--- src/rtl/mux_nto1_stream.sv ---
// mux_nto1_stream: registered N:1 valid/ready stream mux with explicit-select or round-robin arbitration and packet lock
//   clk, rst_n          : rising-edge clock, asynchronous active-low reset
//   mode, sel           : 0 = grant channel sel, 1 = round-robin from rr_ptr
//   in_data             : N channels, channel i at bits [i*W +: W]
//   in_valid, in_last   : per-channel beat valid and last-beat-of-packet
//   in_ready            : per-channel accept, combinational, at most one bit set
//   out_data/out_valid/out_last/out_chan : registered held beat and its source channel
//   out_ready           : consumer accept
module mux_nto1_stream #(
   parameter int N = 4,
   parameter int W = 8,
   localparam int SELW = $clog2(N)
) (
   input  logic              clk,
   input  logic              rst_n,
   input  logic              mode,
   input  logic [SELW-1:0]   sel,
   input  logic [N*W-1:0]    in_data,
   input  logic [N-1:0]      in_valid,
   input  logic [N-1:0]      in_last,
   output logic [N-1:0]      in_ready,
   output logic [W-1:0]      out_data,
   output logic              out_valid,
   output logic              out_last,
   output logic [SELW-1:0]   out_chan,
   input  logic              out_ready
);
   typedef enum logic {IDLE, LOCKED} state_t;
   localparam logic [SELW:0]   NUM     = (SELW + 1)'(N);
   localparam logic [SELW-1:0] LAST_CH = SELW'(N - 1);
   state_t          state_q, state_d;
   logic [SELW-1:0] lock_chan_q, lock_chan_d;
   logic [SELW-1:0] rr_ptr_q, rr_ptr_d;
   logic [SELW-1:0] out_chan_q, out_chan_d;
   logic [W-1:0]    out_data_q, out_data_d;
   logic            out_valid_q, out_valid_d;
   logic            out_last_q, out_last_d;
   logic            pkt_rr_q, pkt_rr_d;
   logic [SELW-1:0] g;
   logic [W-1:0]    g_data;
   logic            g_last, grant_ok, rr_found, load_en, xfer, rr_now;
   // Grant candidate: locked channel, explicit select, or first valid channel at/after rr_ptr
   always_comb begin
      g = sel;
      grant_ok = 1'b0;
      rr_found = 1'b0;
      if (state_q == LOCKED) begin
         g = lock_chan_q;
         grant_ok = in_valid[lock_chan_q];
      end else if (!mode) begin
         grant_ok = ({1'b0, sel} < NUM) && in_valid[sel];
      end else begin
         for (int k = 0; k < N; k++) begin
            if (!rr_found && in_valid[(int'(rr_ptr_q) + k) % N]) begin
               rr_found = 1'b1;
               g = SELW'((int'(rr_ptr_q) + k) % N);
            end
         end
         grant_ok = rr_found;
      end
   end
   always_comb begin
      g_data = in_data[int'(g) * W +: W];
      g_last = in_last[g];
      load_en = !out_valid_q || out_ready;
      xfer = rst_n && load_en && grant_ok;
      in_ready = '0;
      for (int i = 0; i < N; i++) in_ready[i] = xfer && (int'(g) == i);
      // a packet follows round-robin rules if it started in mode 1, whatever mode says now
      rr_now = (state_q == IDLE) ? mode : pkt_rr_q;
      out_valid_d = load_en ? xfer : out_valid_q;
      out_data_d = xfer ? g_data : out_data_q;
      out_last_d = xfer ? g_last : out_last_q;
      out_chan_d = xfer ? g : out_chan_q;
      state_d = xfer ? (g_last ? IDLE : LOCKED) : state_q;
      lock_chan_d = (xfer && state_q == IDLE) ? g : lock_chan_q;
      pkt_rr_d = (xfer && state_q == IDLE) ? mode : pkt_rr_q;
      rr_ptr_d = (xfer && g_last && rr_now) ? ((g == LAST_CH) ? '0 : g + SELW'(1)) : rr_ptr_q;
   end
   always_ff @(posedge clk or negedge rst_n) begin
      if (!rst_n) begin
         state_q <= IDLE;
         lock_chan_q <= '0;
         rr_ptr_q <= '0;
         pkt_rr_q <= 1'b0;
         out_valid_q <= 1'b0;
         out_data_q <= '0;
         out_last_q <= 1'b0;
         out_chan_q <= '0;
      end else begin
         state_q <= state_d;
         lock_chan_q <= lock_chan_d;
         rr_ptr_q <= rr_ptr_d;
         pkt_rr_q <= pkt_rr_d;
         out_valid_q <= out_valid_d;
         out_data_q <= out_data_d;
         out_last_q <= out_last_d;
         out_chan_q <= out_chan_d;
      end
   end
   assign out_data = out_data_q;
   assign out_valid = out_valid_q;
   assign out_last = out_last_q;
   assign out_chan = out_chan_q;
endmodule

--- config.mk ---
export PLATFORM = ihp-sg13g2
export DESIGN_NAME = mux_nto1_stream
export DESIGN_NICKNAME = d
export VERILOG_FILES = /design/src/rtl/mux_nto1_stream.sv
export SDC_FILE = /design/constraint.sdc
export NUM_CORES = 1
export LEC_CHECK = 0
export ABC_AREA = 1
export BUFFER_PORTS_ARGS = -buffer_cell sg13g2_buf_2
export CORE_MARGIN = 25
export CORE_UTILIZATION = 40
export DETAILED_ROUTE_END_ITERATION = 6
export PLACE_DENSITY = 0.76
export RECOVER_POWER = 25
export SLEW_MARGIN = 5
export SYNTH_ARGS = -nofsm -noshare
export SYNTH_HDL_FRONTEND = slang
export SYNTH_SLANG_ARGS = --single-unit
--- constraint.sdc ---
create_clock -name clk -period 1.56 [get_ports clk]
set_input_delay 0.156 -clock clk [delete_from_list [all_inputs] [get_ports clk]]
set_output_delay 0.156 -clock clk [all_outputs]
set_load 0.1 [all_outputs]
==> results of run 1 <==
area by class of cell:
cell class / instances / area (um^2) / share of cell area
clock buffers: 5 / 72.6 / 0.0186
repair buffers: 106 / 1150 / 0.294
flip-flops and latches: 18 / 884 / 0.226
clock inverters: 2 / 10.9 / 0.00279
multi-input cells: 171 / 1640 / 0.421
inverters: 24 / 147 / 0.0376
kinds of logic after synthesis:
| family | synth area share |
|---|---|
| buf+inv | 0.0807 |
| xor+xnor | 0.0111 |
| flops | 0.338 |
| compound gates | 0.193 |
| simple gates | 0.377 |
through the flow:
| stage | hold WS [ns] | instances |
|---|---|---|
| global route | 0.113 | 326 |
| finish | 0.121 | 326 |
| detailed placement | 0.291 | 308 |
| global placement | 0.283 | 308 |
| floorplan | 0.239 | 217 |
| CTS | 0.113 | 323 |
sequential cells by signal (all words and copies together), names as in the netlist:
register	cells
pkt_rr_q	1
rr_ptr_q	2
out_valid	1
out_last	1
out_data	8
state_q	1
lock_chan_q	2
out_chan	2
final timing paths:
kind | start | endpoint | slack, ns | cells past startpoint
min reg2reg | out_chan[0] | out_chan[0] | 0.30 | 2
max reg2reg | rr_ptr_q[0] | out_data[6] | -0.17 | 17
min in group asynchronous | rst_n | out_data[6] | 0.31 | 1
min | out_ready | out_valid | 0.12 | 2
max | rr_ptr_q[0] | in_ready[1] | -0.19 | 13
max in group asynchronous | rst_n | out_data[3] | 0.98 | 2
timing repair:
action | in CTS | in global routing
setup buffers | 8 | 3
gates resized for setup | 18 | 26
pin swaps | 12 | 8
endpoints found under the setup margin | 16 | 16
metal layers:
| metal | share of wire | GRT usage |
|---|---|---|
| Metal3 | 0.37 | 0.0797 |
| Metal5 | 0 | 0 |
| Metal2 | 0.58 | 0.157 |
| Metal4 | 0.048 | 0.00315 |
where the power goes:
| part | switching, mW | internal, mW |
|---|---|---|
| clock network | 0.107 | 0.121 |
| registers | 0.0967 | 0.938 |
| logic | 1.73 | 1.02 |
| total | 1.93 | 2.08 |
cells in the final DEF (no fill, tap or decap), types with 4 or more instances in the layout:
cell,netlist,layout
nand3_1,9,9
buf_16,1,4
a21oi_2,8,15
nand2_1,53,35
dfrbpq_1,18,17
nor2b_1,6,5
buf_4,0,5
nor2_2,6,11
inv_1,23,23
a21oi_1,25,18
buf_2,0,62
nor2_1,26,21
buf_8,0,7
buf_1,3,33
nand2_2,14,32
o21ai_1,15,15
==> run metrics, run 1 <==
status=complete, but fails checks; failing checks=setup timing; Die Ht=131 um; Avg Cell Area, Syn=12.0 um^2; # hold bufs at CTS=0; hpwl dp=6100 um; Final Skew=0.00783 ns; clock buffer depth=2; Tmin final=1.75 ns; Max Fclk=571 MHz; top post-synthesis cells by area=dfrbpq_1, nand2_1, a21oi_1; Relative slew margins=0.908; mapped cell area=2610 um^2; Buffers on Ports=61; WP data arrival=1.60 ns; RSZ-0062 raised after global routing=yes; via/cell ratio=5.51; Hold Violations, Final=0; die area=17100 um^2; part of the cycle the worst path needs=1.12; Clock Sink Count=18; gpl congestion=0.513; Mapped Cells=217; average routed wire per standard cell=23.9 um; CP Class=flop to output pin; remaining global-route overflow=0; Synth top area share=0.338; CTS H-tree depth=2; starting DRC count in detailed routing=162; worst hold path type=primary input to flop; total negative setup slack=-2.29 ns; Die Wd=131 um; Setup crit start kind=flop; Crit path top cell by count=nand2_2; worst skew pair latency=0.19 ns; max-slew violations=0; row cnt=20; pwr dens=1030 nW/um^2; Yosys top cell by area=dfrbpq_1; largest net degree at the start of global routing=8; IO Count=62; Buf/Inv on CP=5; CTS Buf Count=5; slowest stage delay, CP=0.20 ns; # diodes=0; Post-synth top flop=dfrbpq_1; Finished Cell Area=3900 um^2; Vias=1796; initial antenna violation count=0; first-pass GRT wire length=11000 um; Placed Area=3520 um^2; net count after synthesis=263; Root Buffer Master=buf_4; Total Wirelength=7800 um; Seq cells post-synth=18; DRC=0; clock slew at reported path FFs=0.04 ns; Final Setup Violations=16; vias in the first global route=1708; synth unique cells=21; final worst slack=-0.192 ns; worst-margin pin slew=0.231 ns; Metal4 Wirelength=375 um; most numerous cell in the Yosys netlist=nand2_1; Crit. End Element=output pin; crit path cell chain=buf_1, xor2_1, nand2_2, nand2_2, nor3_2, inv_2, o21ai_1, inv_1, nand2_2, buf_1, a21oi_2, nor2_2, buf_16; total power=4.01 mW; tap cells=0; synthesis warning total=1; Metal3 wire length=2890 um; Layout Nets=372; CTS tree=done; max-fanout violation count=0; Synth top cells by count=nand2_1, nor2_1, a21oi_1; P&R area growth vs syn=49.7%; Overall Global Routing Usage=0.0576; Seq/Total Area, Yosys=0.338; DRT Metal2 WL=4540 um; worst vdd ir=11.5 mV; fraction of layout instances using a drive strength above 1=0.439; Lkg Pwr=165 nW; dpl ws=-0.0526 ns; Detail Route Antenna Nets=0; First-pass DRT Iterations=4; crit-path leading delay family=simple AND/OR/NAND/NOR gates; Layout Utilization=0.644; Initial Util=0.431; WP data required=1.40 ns; area of the core=6060 um^2; # fillers=332; CP max FO=4; max-cap violations=0; slowest stage cell, crit path=dfrbpq_2
No activity file was read; power rests on OpenSTA's default activity.
==> run 2: changes to the inputs <==
- TNS_END_PERCENT: unset -> 50
==> run 2 against run 1 <==
Against the previous run: the run still ends with setup timing unresolved; design area down 4.3%; via count down 6.5%; sequential share of layout area up 1.0 points; hold slack about the same; total power down 7.5%; worst setup slack better by 0.047 ns; sequential cell count unchanged; critical path depth up 3; combinational power down 11%; count of clock-buffer cells in the layout unchanged; critical endpoint is now in_ready[2]; largest cell class unchanged; highest routed layer unchanged.
==> run metrics, run 2 (synthesis gave the netlist of run 1 again) <==
Initial Util=0.431; Tmin final=1.70 ns; CTS Buf Count=5; Die Ht=131 um; WHS=0.121 ns; clock slew at reported path FFs=0.04 ns; clock buffer depth=2; remaining global-route overflow=0; tap cells=0; Die Wd=131 um; Buffers on Ports=61; CP Class=flop to output pin; most frequent cells in the layout=buf_2, nand2_1, buf_1; CP max FO=6; hpwl dp=6100 um; Final Setup Violations=16; vias in the first global route=1685; initial antenna violation count=0; Detail Route Antenna Nets=0; max reg flops=8; worst vdd ir=10.0 mV; GR peak layer=Metal2; Final Skew=0.00743 ns; final worst slack=-0.144 ns; commonest non-fill, non-tap cell in the layout=buf_2; max-cap violations=0; # fillers=349; row cnt=20; Metal3 Resource Use GR=0.0789; Crit. End Element=output pin; Overall Global Routing Usage=0.0562; area of the core=6060 um^2; pwr dens=993 nW/um^2; Max Fclk=587 MHz; # hold bufs at CTS=0; area occupied by multi-input gates=1580 um^2; average routed wire per standard cell=22.1 um; starting DRC count in detailed routing=106; Layout Utilization=0.617; worst-margin pin slew=0.230 ns; WP data arrival=1.55 ns; max-slew violations=0; die area=17100 um^2; Finished Cell Area=3740 um^2; total power=3.71 mW; Vias=1680; IO Count=62; CTS H-tree depth=2; Hold Violations, Final=0; Total Wirelength=7120 um; Clock Sink Count=18; largest net degree at the start of global routing=9; First-pass DRT Iterations=4; Placed Area=3520 um^2; Setup crit start kind=flop; Layout Nets=368; fraction of layout instances using a drive strength above 1=0.385; gpl congestion=0.513; total negative setup slack=-1.46 ns; via/cell ratio=5.22; DRC=0; max-fanout violation count=0; worst hold path type=primary input to flop; # diodes=0; Lkg Pwr=170 nW; P&R area growth vs syn=43.3%; part of the cycle the worst path needs=1.09; first-pass GRT wire length=10700 um; status=complete, but fails checks; Storage cell area=884 um^2; Metal4 GRT Util=0.000787; RSZ-0062 raised after global routing=yes; worst skew pair latency=0.19 ns; Relative slew margins=0.908; WP data required=1.40 ns; grt Metal2 use=0.154; Root Buffer Master=buf_4; CTS tree=done; failing checks=setup timing
==> run 2: what timing repair did <==
action                                  CTS  global route
setup buffers                             6             1
endpoints found under the setup margin   16            16
gates resized for setup                  13             9
endpoints found under the hold margin     0             0
pin swaps                                 9             3
==> run 2: layout make-up <==
type,count,area share
inverters,24,0.0393
clock buffers,5,0.0194
flip-flops and latches,18,0.236
clock inverters,2,0.00291
multi-input cells,171,0.424
repair buffers,102,0.278
==> run 2: path summary, 6_finish.rpt <==
check | start | endpoint | slack [ns] | depth (start not counted)
setup / recovery | rr_ptr_q[0] | in_ready[2] | -0.14 | 16
hold / removal | out_ready | out_valid | 0.12 | 2
setup reg to reg | rr_ptr_q[0] | out_data[1] | -0.10 | 17
hold reg to reg | out_chan[0] | out_chan[0] | 0.30 | 2
max in group asynchronous | rst_n | out_data[3] | 0.99 | 2
min in group asynchronous | rst_n | out_data[6] | 0.30 | 1
==> run 2: critical path, cell delays in order, from the launching register on <==
cell and delay, ns:
dfrbpq_2 0.20, buf_8 0.08, inv_8 0.03, nand2_2 0.03, nand2_2 0.05, nand2_2 0.06
nand2_2 0.08, nor3_2 0.16, nor2_1 0.07, nand2_1 0.05, nand2_2 0.06, nand2_2 0.04
nand2_2 0.10, nor2_2 0.10, inv_2 0.04, nor2_2 0.09, buf_16 0.11
==> run 2: power breakdown <==
group	switching, mW	total [mW]	internal, mW
logic	1.61	2.45	0.843
clock network	0.104	0.226	0.121
registers	0.0957	1.03	0.938
total	1.81	3.71	1.90
==> run 2: per-layer routing <==
metal / wire (um) / part of all wire
Metal2: 4200 / 0.59
Metal3: 2700 / 0.38
Metal4: 225 / 0.032
Metal5: 0 / 0
==> run 2: per-stage QoR <==
step	worst slack [ns]	std cells
2_1_floorplan	-0.251	217
3_3_place_gp	-0.00910	308
3_5_place_dp	-0.0526	308
4_1_cts	-0.121	321
5_1_grt	-0.301	322
6_report	-0.144	322
==> run 3: changes to the inputs <==
- clock period: 1.56 -> 1.72 ns (I/O delays scaled with it)
==> run 3 against run 2 <==
Against the previous run: sequential cell count unchanged; sequential share of layout area about the same; utilization up 0.18 points; count of clock-buffer cells in the layout unchanged; global-route usage down 0.063 points; routed wire length up 0.25%; hold slack better by 0.026 ns; design area up 0.29%; combinational power down 4%; total power down 6.0%; the flow still finishes with violations (setup timing).
==> run metrics, run 3 (synthesis gave the netlist of run 1 again) <==
gpl congestion=0.516; Metal3 wire length=2790 um; Min-Delay Endpoint=out_valid; final worst slack=-0.0447 ns; starting DRC count in detailed routing=109; area of the core=6060 um^2; Total Wirelength=7140 um; Relative slew margins=0.907; Vias=1659; P&R area growth vs syn=43.7%; Hold Violations, Final=0; CTS H-tree depth=2; Worst Reg-to-Reg Cells=22; Crit. End Element=output pin; commonest non-fill, non-tap cell in the layout=buf_2; remaining global-route overflow=0; Layout Nets=358; Detail Route Antenna Nets=0; hpwl dp=5770 um; vias in the first global route=1656; Gate power share=0.670; first-pass GRT wire length=10800 um; Root Buffer Master=buf_4; Switch Pwr=1.68 mW; # hold bufs at CTS=0; worst hold path type=primary input to flop; die area=17100 um^2; Die Wd=131 um; RR Endpoint=out_data[4]; worst-margin pin slew=0.234 ns; Lkg Pwr=173 nW; r2r setup slk=0 ns; fraction of layout instances using a drive strength above 1=0.426; IO Count=62; Clock Power Share=0.059; WP data required=1.55 ns; status=complete, but fails checks; # fillers=330; Final Skew=0.00733 ns; Die Ht=131 um; max reg flops=8; tap cells=0; Sw Ratio=0.482; r2r startpoint=rr_ptr_q[0]; worst hold path cell count=2; CTS Buf Count=5; CP Class=flop to output pin; max-cap violations=0; dpl ws=0.0233 ns; CP max FO=4; pwr dens=931 nW/um^2; CTS tree=done; max-slew violations=0; Overall Global Routing Usage=0.0555; Tmin final=1.76 ns; part of the cycle the worst path needs=1.03; worst skew pair latency=0.19 ns; Max Fclk=567 MHz; worst vdd ir=10.4 mV; failing checks=setup timing; final non-filler cell total=312; # diodes=0; Initial Util=0.431; DRT Metal2 WL=4180 um; row cnt=20; WP data arrival=1.59 ns; Pint=1.81 mW; clock slew at reported path FFs=0.04 ns; RSZ-0062 raised after global routing=yes; hold path start=out_ready; Clock Sink Count=18; largest net degree at the start of global routing=9; First-pass DRT Iterations=4; most frequent cells in the layout=buf_2, nand2_1, nand2_2; initial antenna violation count=0; Final Setup Violations=4; average routed wire per standard cell=22.9 um; max-fanout violation count=0; Setup crit start kind=flop; via/cell ratio=5.32; Layout Utilization=0.619; clock buffer depth=2; register share of total power=0.271; Buffers on Ports=61; Cells after DPL=288; DRC=0; Metal4 Wirelength=181 um
## run 3: cell types whose count changed in the layout (fill, tap and decap cells not counted), moves of 2 or more
cell	previous run	this run
buf_1	33	22
nand2_2	20	26
buf_2	63	61
nor2b_1	6	4
nand2_1	47	41
nor2b_2	1	3
## run 3: power groups by stage
stage                     clock network [mW]  registers, mW  logic (mW)
after global placement                     0          0.944        1.94
after floorplan                            0           1.39        1.00
final                                  0.207          0.946        2.34
after detailed placement                   0          0.948        1.96
after CTS                              0.212          0.943        2.06
after global routing                   0.228          0.966        2.52
## run 3: repair_timing
action	4_1_cts	5_1_grt
pin swaps	4	8
setup buffers	14	4
endpoints found under the hold margin	0	0
gates resized for setup	6	30
endpoints found under the setup margin	4	16
cloned	0	0
## run 3: worst max-delay path, stage by stage (launching register included)
cell and delay, ns:
dfrbpq_2 0.21, buf_1 0.09, xor2_1 0.12, nand2_2 0.09, nand2_2 0.07, buf_1 0.08, nand2_1 0.05, nand2_1 0.04
nand2_1 0.05, nand3_1 0.05, nand2_1 0.08, a21oi_2 0.13, nand2_2 0.11, nor2_2 0.11, buf_16 0.12
## run 3: how the worst max path moves through the flow
stage	start	to	slack [ns]	cells after the start
CTS	rr_ptr_q[0]	in_ready[2]	-0.006	18
finish	rr_ptr_q[0]	in_ready[1]	-0.04	14
detailed placement	rr_ptr_q[0]	out_data[7]	0.02	19
global placement	rr_ptr_q[0]	out_data[4]	0.06	19
global route	rr_ptr_q[0]	in_ready[2]	-0.21	17
floorplan	rr_ptr_q[0]	in_ready[1]	-0.11	13
## run 3: area by class of cell
cell class | instances | area, um^2 | share of cell area
multi-input cells | 171 | 1610 | 0.429
clock buffers | 5 | 72.6 | 0.0194
flip-flops and latches | 18 | 885 | 0.236
inverters | 24 | 147 | 0.0392
repair buffers | 92 | 1030 | 0.273
clock inverters | 2 | 10.9 | 0.00290
## run 3: through the flow
step | hold WS, ns | TNS (ns) | area (um^2) | total power, mW
6_report | 0.147 | -0.144 | 3750 | 3.49
5_1_grt | 0.142 | -2.48 | 3750 | 3.72
4_1_cts | 0.137 | -0.00633 | 3580 | 3.21
3_5_place_dp | 0.296 | 0 | 3370 | 2.91
3_3_place_gp | 0.280 | 0 | 3370 | 2.89
2_1_floorplan | 0.255 | -0.214 | 2620 | 2.39
## run 3: routing by layer
layer / global-route usage / vias to the layer above / share of wire
Metal5: 0 / - / 0
Metal4: 0 / 0 / 0.025
Metal3: 0.0817 / 45 / 0.39
Metal2: 0.148 / 714 / 0.58
Metal1: - / 900 / -
